File: src/rtl/venue_spot_ctrl.sv
// Venue mode FSM with an N-position tracking spotlight that steps toward the lowest active sensor.
// Optional sensor filtering (2-stage sync + stability check) is enabled by defining TRK_FILTER_EN.
module venue_spot_ctrl #(
  parameter int unsigned NPOS     = 5,
  parameter int unsigned STEP_DIV = 1,
  parameter int unsigned HOME     = NPOS / 2,
  localparam int unsigned PW      = $clog2(NPOS)
) (
  input  logic            clk,
  input  logic            rst,
  input  logic            sys_en,
  input  logic            pm,
  input  logic            mm,
  input  logic            sm,
  input  logic            hm,
  input  logic [NPOS-1:0] trk_n,
  output logic            v,
  output logic            hl,
  output logic [NPOS-1:0] spo,
  output logic [PW-1:0]   pos,
  output logic            moving
);

  localparam int unsigned DW = (STEP_DIV > 1) ? $clog2(STEP_DIV) : 1;
  localparam logic [DW-1:0] DivLast = DW'(STEP_DIV - 1);

  typedef enum logic [2:0] {
    StOff, StTrans, StPlay, StMusic, StSpeaker, StHouse
  } state_e;

  state_e          state_q, state_d;
  logic [PW-1:0]   pos_q, pos_d;
  logic [PW-1:0]   tgt_q, tgt_d;
  logic [DW-1:0]   div_q, div_d;
  logic            spot_en;
  logic [NPOS-1:0] trk_src;
  logic            trk_ok;
  logic            hit;
  logic [PW-1:0]   hit_idx;

  // ---------------- sensor source ----------------
`ifdef TRK_FILTER_EN
  logic [NPOS-1:0] sync1_q, sync2_q, hist_q;

  always_ff @(posedge clk or posedge rst) begin
    if (rst) begin
      sync1_q <= '1;
      sync2_q <= '1;
      hist_q  <= '1;
    end else begin
      sync1_q <= trk_n;
      sync2_q <= sync1_q;
      hist_q  <= sync2_q;
    end
  end

  assign trk_src = sync2_q;
  assign trk_ok  = (sync2_q == hist_q);
`else
  assign trk_src = trk_n;
  assign trk_ok  = 1'b1;
`endif

  // Lowest-index active (low) sensor wins.
  always_comb begin
    hit     = 1'b0;
    hit_idx = '0;
    for (int i = NPOS - 1; i >= 0; i--) begin
      if (!trk_src[i]) begin
        hit     = 1'b1;
        hit_idx = PW'(i);
      end
    end
  end

  // ---------------- mode FSM ----------------
  always_ff @(posedge clk or posedge rst) begin
    if (rst) state_q <= StOff;
    else     state_q <= state_d;
  end

  always_comb begin
    state_d = state_q;
    if (!sys_en) begin
      state_d = StOff;
    end else begin
      case (state_q)
        StOff:     state_d = StTrans;
        StTrans: begin
          case ({pm, mm, sm, hm})
            4'b1000: state_d = StPlay;
            4'b0100: state_d = StMusic;
            4'b0010: state_d = StSpeaker;
            4'b0001: state_d = StHouse;
            default: state_d = StTrans;
          endcase
        end
        StPlay:    if (!pm) state_d = StTrans;
        StMusic:   if (!mm) state_d = StTrans;
        StSpeaker: if (!sm) state_d = StTrans;
        StHouse:   if (!hm) state_d = StTrans;
        default:   state_d = StOff;
      endcase
    end
  end

  always_comb begin
    v       = 1'b0;
    hl      = 1'b0;
    spot_en = 1'b0;
    unique case (state_q)
      StTrans, StHouse:   hl = 1'b1;
      StPlay, StSpeaker: begin
        v       = 1'b1;
        spot_en = 1'b1;
      end
      default: ;
    endcase
  end

  // ---------------- spotlight datapath ----------------
  always_ff @(posedge clk or posedge rst) begin
    if (rst) begin
      pos_q <= PW'(HOME);
      tgt_q <= PW'(HOME);
      div_q <= '0;
    end else begin
      pos_q <= pos_d;
      tgt_q <= tgt_d;
      div_q <= div_d;
    end
  end

  always_comb begin
    pos_d = pos_q;
    tgt_d = tgt_q;
    div_d = div_q;
    // Shutdown parks at once, without taking one more step on the way to OFF.
    if (!spot_en || !sys_en) begin
      pos_d = PW'(HOME);
      tgt_d = PW'(HOME);
      div_d = '0;
    end else begin
      if (pos_q != tgt_q) begin
        if (div_q == DivLast) begin
          div_d = '0;
          pos_d = (pos_q < tgt_q) ? pos_q + PW'(1) : pos_q - PW'(1);
        end else begin
          div_d = div_q + DW'(1);
        end
      end else begin
        div_d = '0;
      end
      if (trk_ok && hit) tgt_d = hit_idx;
    end
  end

  assign pos    = pos_q;
  assign spo    = spot_en ? (NPOS'(1) << pos_q) : '0;
  assign moving = spot_en && (pos_q != tgt_q);

endmodule
File: config.mk
export PLATFORM = asap7
export DESIGN_NAME = venue_spot_ctrl
export DESIGN_NICKNAME = d
export VERILOG_FILES = /design/src/rtl/venue_spot_ctrl.sv
export SDC_FILE = /design/constraint.sdc
export NUM_CORES = 1
export LEC_CHECK = 0
export BUFFER_PORTS_ARGS = -buffer_cell BUFx2_ASAP7_75t_R
export CORE_MARGIN = 0.75
export CORE_UTILIZATION = 25
export CORNER = BC
export DETAILED_ROUTE_END_ITERATION = 10
export PLACE_DENSITY = 0.43
export SLEW_MARGIN = 15
export SYNTH_ARGS = -nofsm -noshare
export SYNTH_HDL_FRONTEND = slang
export SYNTH_SLANG_ARGS = --single-unit
File: constraint.sdc
# times in ps, capacitances in fF
create_clock -name clk -period 448 [get_ports clk]
set_input_delay 44.8 -clock clk [delete_from_list [all_inputs] [get_ports clk]]
set_output_delay 44.8 -clock clk [all_outputs]
set_load 0.5 [all_outputs]
==> results of run 1 <==
[layer usage]
layer | up-vias | global-route usage, % | wire length, µm
M1 | 348 | - | -
M2 | 456 | 9.73 | 98
M3 | 36 | 7.17 | 91
M4 | 18 | 2.17 | 11
M5 | 0 | 1.83 | 16
M6 | 0 | 0 | 0
M7 | - | 0 | 0
[worst max path at each step]
stage	from	endpoint	cells past startpoint
after floorplan	state_q[2]	spo[0]	6
after global placement	state_q[2]	spo[0]	6
after detailed placement	state_q[2]	spo[0]	6
after CTS	state_q[2]	spo[0]	6
after global routing	state_q[2]	spo[1]	6
final	state_q[2]	spo[1]	6
[layout make-up]
type | instances | area [µm²] | area share, %
clock buffers | 4 | 0.292 | 2.06
inverters | 13 | 0.583 | 4.12
multi-input cells | 59 | 6.47 | 45.7
flip-flops and latches | 9 | 3.41 | 24.1
well taps | 48 | 1.40 | 9.89
tie cells | 9 | 0.394 | 2.78
repair buffers | 22 | 1.60 | 11.3
[critical path, delay by kind of cell, from the launching register on]
kind,cells,cell delay [ps]
compound gates,1,24
buf+inv,2,27
flops,1,48
simple gates,3,59
[power by group through the flow]
stage	sequential (mW)	clock, mW	combinational, mW
2_1_floorplan	0.0221	0	0.0131
3_3_place_gp	0.0223	0	0.0180
3_5_place_dp	0.0223	0	0.0180
4_1_cts	0.0218	0.0227	0.0180
5_1_grt	0.0218	0.0236	0.0191
6_report	0.0218	0.0223	0.0179
[Yosys cell counts]
cell / count / share of area (%)
AND3x1: 12 / 9.5
INVx1: 12 / 4.7
DFFASRHQNx1: 9 / 31
AND2x2: 6 / 4.7
AND4x1: 4 / 3.7
NOR2x1: 4 / 3.2
XNOR2x2: 4 / 5.8
AO221x1: 3 / 3.9
OR3x1: 3 / 2.4
AO21x1: 2 / 1.6
AO32x1: 2 / 2.1
BUFx2: 2 / 1.3
BUFx3: 2 / 1.6
MAJx2: 2 / 2.4
NAND2x1: 2 / 1.6
OA211x2: 2 / 2.1
OA21x2: 2 / 1.8
OA22x2: 2 / 2.6
XOR2x2: 2 / 2.9
AO21x2: 1 / 0.92
AO221x2: 1 / 1.4
BUFx4f: 1 / 1.1
BUFx6f: 1 / 1.3
INVx2: 1 / 0.53
NAND3x1: 1 / 1.4
OAI21x1: 1 / 1.1
OR2x2: 1 / 0.79
OR4x1: 1 / 0.92
TIEHIx1: 1 / 0.39
XNOR2x1: 1 / 1.6
[cells in the final DEF, fill, tap and decap left out, drive strengths merged]
cell type and count:
AO221 4, TIEHI 9, AO21 3, OA22 2, OA21 2, OA211 2
OR4 1, OR2 1, BUF 26, AND2 6, XOR2 2, INV 13
AND3 12, AO32 2, AND4 4, NAND3 1, DFFASRHQN 9, OR3 3
OAI21 1, NAND2 2, MAJ 2, XNOR2 5, NOR2 4
[sequential cells by signal (all words and copies together) (netlist names)]
name     flops
state_q      3
pos          3
tgt_q        3
[stage by stage]
stage	util [%]	area, µm²	hold WS [ps]	setup WS, ps	std cells
5_1_grt	32.9	14.2	27.7	208	164
3_5_place_dp	32.2	13.9	57.2	247	160
3_3_place_gp	32.2	13.9	57.1	248	160
6_report	32.9	14.2	27.0	216	164
4_1_cts	32.9	14.2	27.5	215	164
2_1_floorplan	-	11.4	42.3	262	96
[cell families (layout without fill, tap and decap cells)]
kind of cell             Yosys count  in the layout
XOR/XNOR                           7              7
AND/OR/NAND/NOR                   34             34
AO/OA/AOI/OAI                     16             16
adder cells (fa/ha/maj)            2              2
flip-flops                         9              9
other                              1              9
buffers and inverters             19             39
==> metrics.csv, run 1 <==
metric,value,unit
synth_simple_gate_area_share,28.1,%
first_iter_violations,15,
start_util,25.8,%
wl,218,µm
leakage,7.69,nW
yosys_warnings,1,
fin_crit,232,ps
worst_path_largest_cell_delay,48,ps
rsz0062_at_grt,false,
hpwl,180,µm
areaGrowthSynthToFinish,27.6,%
vias,858,
gp_congestion,0.485,
switching_share,32.3,%
fmax,4300,MHz
crit_path_top_delay_cell,DFFASRHQNx1,
avgSynthCellArea,0.126,µm²
clockRootBuffer,BUFx2,
fin_setup_tns,0,ps
ir_drop,0.00107,V
p_total,0.0619,mW
clock_skew,1.46,ps
clkPwrFrac,36.0,%
p_comb_share,28.9,%
cts_buffers,3,
drt_pass1_iterations,2,
timing.rr.start,pos[2],
setup_viol,0,
finalHoldViolations,0,
worst_pin_slew,60.0,ps
cts_tree,built,
path_cells,INVx1 -> AND2x2 -> OA21x2 -> AND2x2 -> AND3x1 -> BUFx2,
clk_path_buf_depth,2,
synth_cells,88,
worst_path_most_repeated_cell,AND2x2,
grt_pass1_vias,806,
p_per_area,4370,nW/µm²
r2r_setup_slack,278,ps
seqPwrFrac,35.2,%
placementRows,24,
path_class,register to primary output,
cts-hold-fix-buffers,0,
synth_comb_area_leader,simple AND/OR/NAND/NOR gates,
r2r_end,pos[0],
cts_max_level,1,
cts_resized,0,
nNetsFinal,129,
synth_xor_area_share,10.2,%
synth-compound-area-share,17.6,%
synth_fa_ha_area_share,2.37,%
cap_violations,0,
start_kind,register,
numPortBuffers,22,
grt_usage,4.24,%
via_per_inst,5.23,
synth-seq-cells,9,
fp.dieW,8.16,µm
coreArea,43.0,µm²
wl_per_cell,1.33,µm
drive_above_1_share,43.1,%
n_antenna_cell,0,
critPathCaptureType,primary output,
drc,0,
min_path_type,input pin to asynchronous set/reset pin,
grt_max_degree,11,
grt_pass1_wl,356,µm
dieArea,66.6,µm²
drv_slew,0,
outcome,"complete, no violations",
power.switching,0.0200,mW
yosysUniqueCellTypes,30,
syn_area,11.1,µm²
p_int,0.0419,mW
ff2ff_path_depth,4,
grt_overflow_total,0,
path_max_fanout,8,
postCtsSetupBuffers,0,
fp.dieH,8.16,µm
relSlewSlack,81.3,%
cts_sinks,9,
ys_seq_area_share,30.7,%
clkTransAtPathRegs,13,ps
cp.required,403,ps
crit_arrival,188,ps
clock_latency,28,ps
min_period_over_period,51.9,%
final_antenna_net_count,0,
fill_cells,229,
io_pins,23,
Power figures use the tool's default switching activity.
==> run 2, diff against run 1 <==
==> constraint.sdc (replaced) <==
# times in ps, capacitances in fF
create_clock -name clk -period 240 [get_ports clk]
set_input_delay 24 -clock clk [delete_from_list [all_inputs] [get_ports clk]]
set_output_delay 24 -clock clk [all_outputs]
set_load 0.5 [all_outputs]
==> metrics.csv, run 2 (synthesis results as in run 1) <==
metric,value,unit
critPathCaptureType,primary output,
grt_max_degree,11,
final_common_cell,BUFx2,
cts_buffers,3,
path_max_fanout,8,
path_cells,INVx1 -> AND2x2 -> OA21x2 -> AND2x2 -> AND3x1 -> BUFx2,
drc,0,
worst_path_largest_cell_delay,48,ps
rsz0062_at_grt,false,
relSlewSlack,81.4,%
fill_cells,231,
cp.required,216,ps
fin_setup_tns,0,ps
fmax,4710,MHz
hold_ws,6.12,ps
clk_path_buf_depth,2,
cts_sinks,9,
coreArea,43.0,µm²
first_iter_violations,22,
drt_pass1_iterations,2,
fp.dieH,8.16,µm
p_total,0.116,mW
fp.dieW,8.16,µm
crit_path_top_delay_cell,DFFASRHQNx1,
ir_drop,0.00172,V
final_cell_count_no_fill,164,
grt_usage,4.33,%
start_kind,register,
r2r_end,pos[0],
wl,221,µm
min_period_over_period,88.4,%
final_antenna_net_count,0,
timing.rr.start,pos[2],
fin_util,32.9,%
ff2ff_path_depth,4,
postPlaceCellArea,13.9,µm²
wl_per_cell,1.35,µm
numPortBuffers,22,
cp.depth,6,
stdcell_area,14.2,µm²
via_per_inst,5.29,
min_path_type,input pin to asynchronous set/reset pin,
clock_latency,28,ps
cts-hold-fix-buffers,0,
io_pins,23,
crit_start,state_q[2],
cts_resized,0,
top_layer,M5,
outcome,"complete, no violations",
setup_slack,27.9,ps
path_class,register to primary output,
clockRootBuffer,BUFx2,
gp_congestion,0.485,
n_antenna_cell,0,
worst_path_most_repeated_cell,AND2x2,
dieArea,66.6,µm²
worst_pin_slew,59.5,ps
cp_top_family,simple AND/OR/NAND/NOR gates,
crit_arrival,188,ps
finalHoldViolations,0,
crit_buf_inv,2,
clock_skew,1.72,ps
setup_viol,0,
m2_length,101,µm
r2r_setup_slack,69,ps
vias,867,
drv_slew,0,
final_cell_mix,"BUFx2, INVx1, AND3x1, DFFASRHQNx1, TIEHIx1",
cts_max_level,1,
hpwl,180,µm
critical_path.endpoint,spo[1],
dr_wl_m4,13,µm
areaGrowthSynthToFinish,27.6,%
nNetsFinal,129,
grt_overflow_total,0,
cts_tree,built,
placementRows,24,
leakage,7.69,nW
grt_pass1_wl,364,µm
grt_pass1_vias,780,
routed-wl-m3,92,µm
drive_above_1_share,43.1,%
dp_cells,160,
start_util,25.8,%
cap_violations,0,
fin_crit,212,ps
postCtsSetupBuffers,0,
p_per_area,8160,nW/µm²
dpl_worst_slack,59.2,ps
clkTransAtPathRegs,13,ps
## run 2: how the worst min path moves through the flow
stage	start	to	slack (ps)	cells past startpoint
6_report	rst	state_q[0]	6	2
5_1_grt	trk_n[0]	tgt_q[0]	6	2
4_1_cts	trk_n[0]	tgt_q[0]	7	2
3_5_place_dp	rst	state_q[0]	37	2
3_3_place_gp	rst	state_q[0]	37	2
2_1_floorplan	rst	pos[0]	22	1
## run 2: worst register-to-register path, stage delays in order (launching register included)
cell and delay, ps:
DFFASRHQNx1 63, XNOR2x2 31, AND3x1 24, XNOR2x2 24, AND3x1 17
## run 2: per-layer routing
metal / track usage (%) / vias up
M1: - / 348
M2: 10.6 / 458
M3: 6.88 / 45
M4: 2.05 / 16
M5: 1.89 / 0
M6: 0 / 0
M7: 0 / -
## run 2: report_power, final
group	internal (mW)	switching, mW
logic	0.0173	0.0161
registers	0.0388	0.00181
clock network	0.0220	0.0195
total	0.0781	0.0374
## run 2: cell type report
class | count | area, µm² | share of cell area, %
Tap cell | 48 | 1.40 | 9.89
Sequential cell | 9 | 3.41 | 24.1
Multi-Input combinational cell | 59 | 6.47 | 45.7
Tie cell | 9 | 0.394 | 2.78
Inverter | 13 | 0.583 | 4.12
Timing Repair Buffer | 22 | 1.60 | 11.3
Clock buffer | 4 | 0.292 | 2.06
==> run 3, diff against run 2 <==
--- a/config.mk
+++ b/config.mk
@@ -5,6 +5,7 @@
 export SDC_FILE = /design/constraint.sdc
 export NUM_CORES = 1
 export LEC_CHECK = 0
+export ABC_AREA = 1
 export BUFFER_PORTS_ARGS = -buffer_cell BUFx2_ASAP7_75t_R
 export CORE_MARGIN = 0.75
 export CORE_UTILIZATION = 25
==> constraint.sdc (replaced) <==
# times in ps, capacitances in fF
create_clock -name clk -period 240 [get_ports clk]
set_input_delay 12 -clock clk [delete_from_list [all_inputs] [get_ports clk]]
set_output_delay 12 -clock clk [all_outputs]
set_load 0.5 [all_outputs]
==> metrics.csv, run 3 <==
metric,value,unit
outcome,"complete, no violations",
rsz0062_at_grt,false,
clock_skew,1.44,ps
numPortBuffers,22,
synth_cells,104,
ir_drop,0.000973,V
m2_length,105,µm
clk_path_buf_depth,2,
grt_overflow_total,0,
start_util,25.9,%
wl,232,µm
worst_path_largest_cell_delay,76,ps
dieArea,76.5,µm²
p_total,0.107,mW
routed-wl-m3,102,µm
clock_latency,28,ps
path_class,register to primary output,
yosysUniqueCellTypes,32,
path_max_fanout,6,
io_pins,23,
setup_viol,0,
async_flop_share,100,%
cts_max_level,1,
cts_buffers,3,
ys_seq_area_share,26.0,%
drc,0,
coreArea,50.8,µm²
gp_congestion,0.494,
leakage,9.99,nW
grt_pass1_wl,391,µm
path_cells,AOI22x1 -> NAND3x2 -> AND2x2 -> BUFx2,
cts_resized,0,
cp.required,228,ps
min_period_over_period,86.6,%
fin_setup_tns,0,ps
syn_area,13.1,µm²
ys.flop_type,DFFASRHQNx1,
drive_above_1_share,43.9,%
final_common_cell,BUFx2,
critPathCaptureType,primary output,
fmax,4810,MHz
fin_crit,208,ps
final_antenna_net_count,0,
grt_usage,3.99,%
clkTransAtPathRegs,13,ps
nNetsFinal,152,
p_per_area,6340,nW/µm²
yosys_warnings,1,
crit_arrival,196,ps
clockRootBuffer,BUFx2,
grt_pass1_vias,935,
worst_pin_slew,82.2,ps
netlist_top_cells_count,"INVx1, NAND2x1, NOR2x1, DFFASRHQNx1",
drv_slew,0,
cap_violations,0,
min_path_type,input pin to register,
via_per_inst,5.07,
dr_wl_m4,14,µm
synthTopCellsByArea,"DFFASRHQNx1, NAND2x1, NOR2x1",
hpwl,201,µm
synth_top_area_share,26.0,%
start_kind,register,
cts_sinks,9,
synth_area_leader_cell,DFFASRHQNx1,
grt_max_degree,10,
first_iter_violations,8,
placementRows,26,
wl_per_cell,1.21,µm
drt_pass1_iterations,2,
fp.dieW,8.75,µm
synth_most_common_cell,INVx1,
finalHoldViolations,0,
areaGrowthSynthToFinish,28.0,%
final_cell_mix,"BUFx2, INVx1, NAND2x1, NOR2x1",
fp.dieH,8.75,µm
vias,969,
synth-seq-cells,9,
avgSynthCellArea,0.126,µm²
n_antenna_cell,0,
relSlewSlack,74.3,%
crit_path_top_delay_cell,DFFASRHQNx1,
cts_tree,built,
run 3: changes by cell type after synthesis, sizes merged, moves of 4 or more:
cell,before,now
OAI21,1,6
XNOR2,5,0
NOR2,4,15
NAND2,2,12
AO21,3,7
AO221,4,0
run 3: path summary, 6_finish.rpt:
path                            start          to  slack [ps]  cells after the start
max in group asynchronous         rst      pos[1]         200                      3
hold / removal                     hm  state_q[1]           7                      3
setup reg to reg               pos[0]      pos[0]          52                      4
hold reg to reg            state_q[1]  state_q[1]          48                      1
setup / recovery               pos[0]      moving          32                      4
min in group asynchronous         rst    tgt_q[2]           7                      3
run 3: logic make-up (layout without fill, tap and decap cells):
| logic type | Yosys count | after routing | synth area share, % |
|---|---|---|---|
| other | 1 | 9 | 0.333 |
| xor gates and xnor gates | 1 | 1 | 1.22 |
| DFF | 9 | 9 | 26.0 |
| and+or+nand+nor | 53 | 53 | 43.4 |
| buffers and inverters | 19 | 46 | 11.0 |
| AOI/OAI and AO/OA | 21 | 21 | 18.1 |
run 3: worst max-delay path: cells and delay by family, from the launching register on:
kind	cells	cell delay [ps]
AO/OA/AOI/OAI	1	31
buffers and inverters	1	12
AND/OR/NAND/NOR	2	47
flip-flops	1	76
run 3: stage by stage:
stage | util (%) | hold slack, ps | std cells | setup slack, ps | area, µm²
3_3_place_gp | 31.9 | 27.0 | 183 | 54.5 | 16.2
3_5_place_dp | 31.9 | 27.2 | 183 | 53.2 | 16.2
2_1_floorplan | - | 9.51 | 112 | 72.0 | 13.5
5_1_grt | 33.1 | 6.03 | 191 | 25.1 | 16.8
4_1_cts | 33.1 | 6.14 | 191 | 30.8 | 16.8
6_report | 33.1 | 6.75 | 191 | 32.2 | 16.8
run 3: power by group:
part           leakage [nW]  internal [mW]  switching, mW
Combinational          8.84         0.0109         0.0145
Sequential            0.977         0.0373        0.00130
Clock                 0.174         0.0221         0.0205
Total                  9.99         0.0703         0.0363
run 3: metal layers:
metal / part of all wire [%] / up-vias / track usage (%)
M1: - / 394 / -
M2: 45 / 514 / 9.55
M3: 44 / 47 / 7.11
M4: 6.0 / 14 / 1.23
M5: 3.9 / 0 / 1.63
M6: 0 / 0 / 0
M7: 0 / - / 0
run 3: area by class of cell:
cell class	instances	area (µm²)
multi-input cells	75	8.24
tie cells	9	0.394
inverters	16	1.06
fillers	266	34.0
repair buffers	26	1.90
flip-flops and latches	9	3.41
clock buffers	4	0.292
well taps	52	1.52
run 3: what timing repair did:
action | in CTS | in global routing
setup buffers | 0 | 0
endpoints found under the hold margin | 10 | 0
hold buffers | 4 | 0
endpoints found under the setup margin | 0 | 0
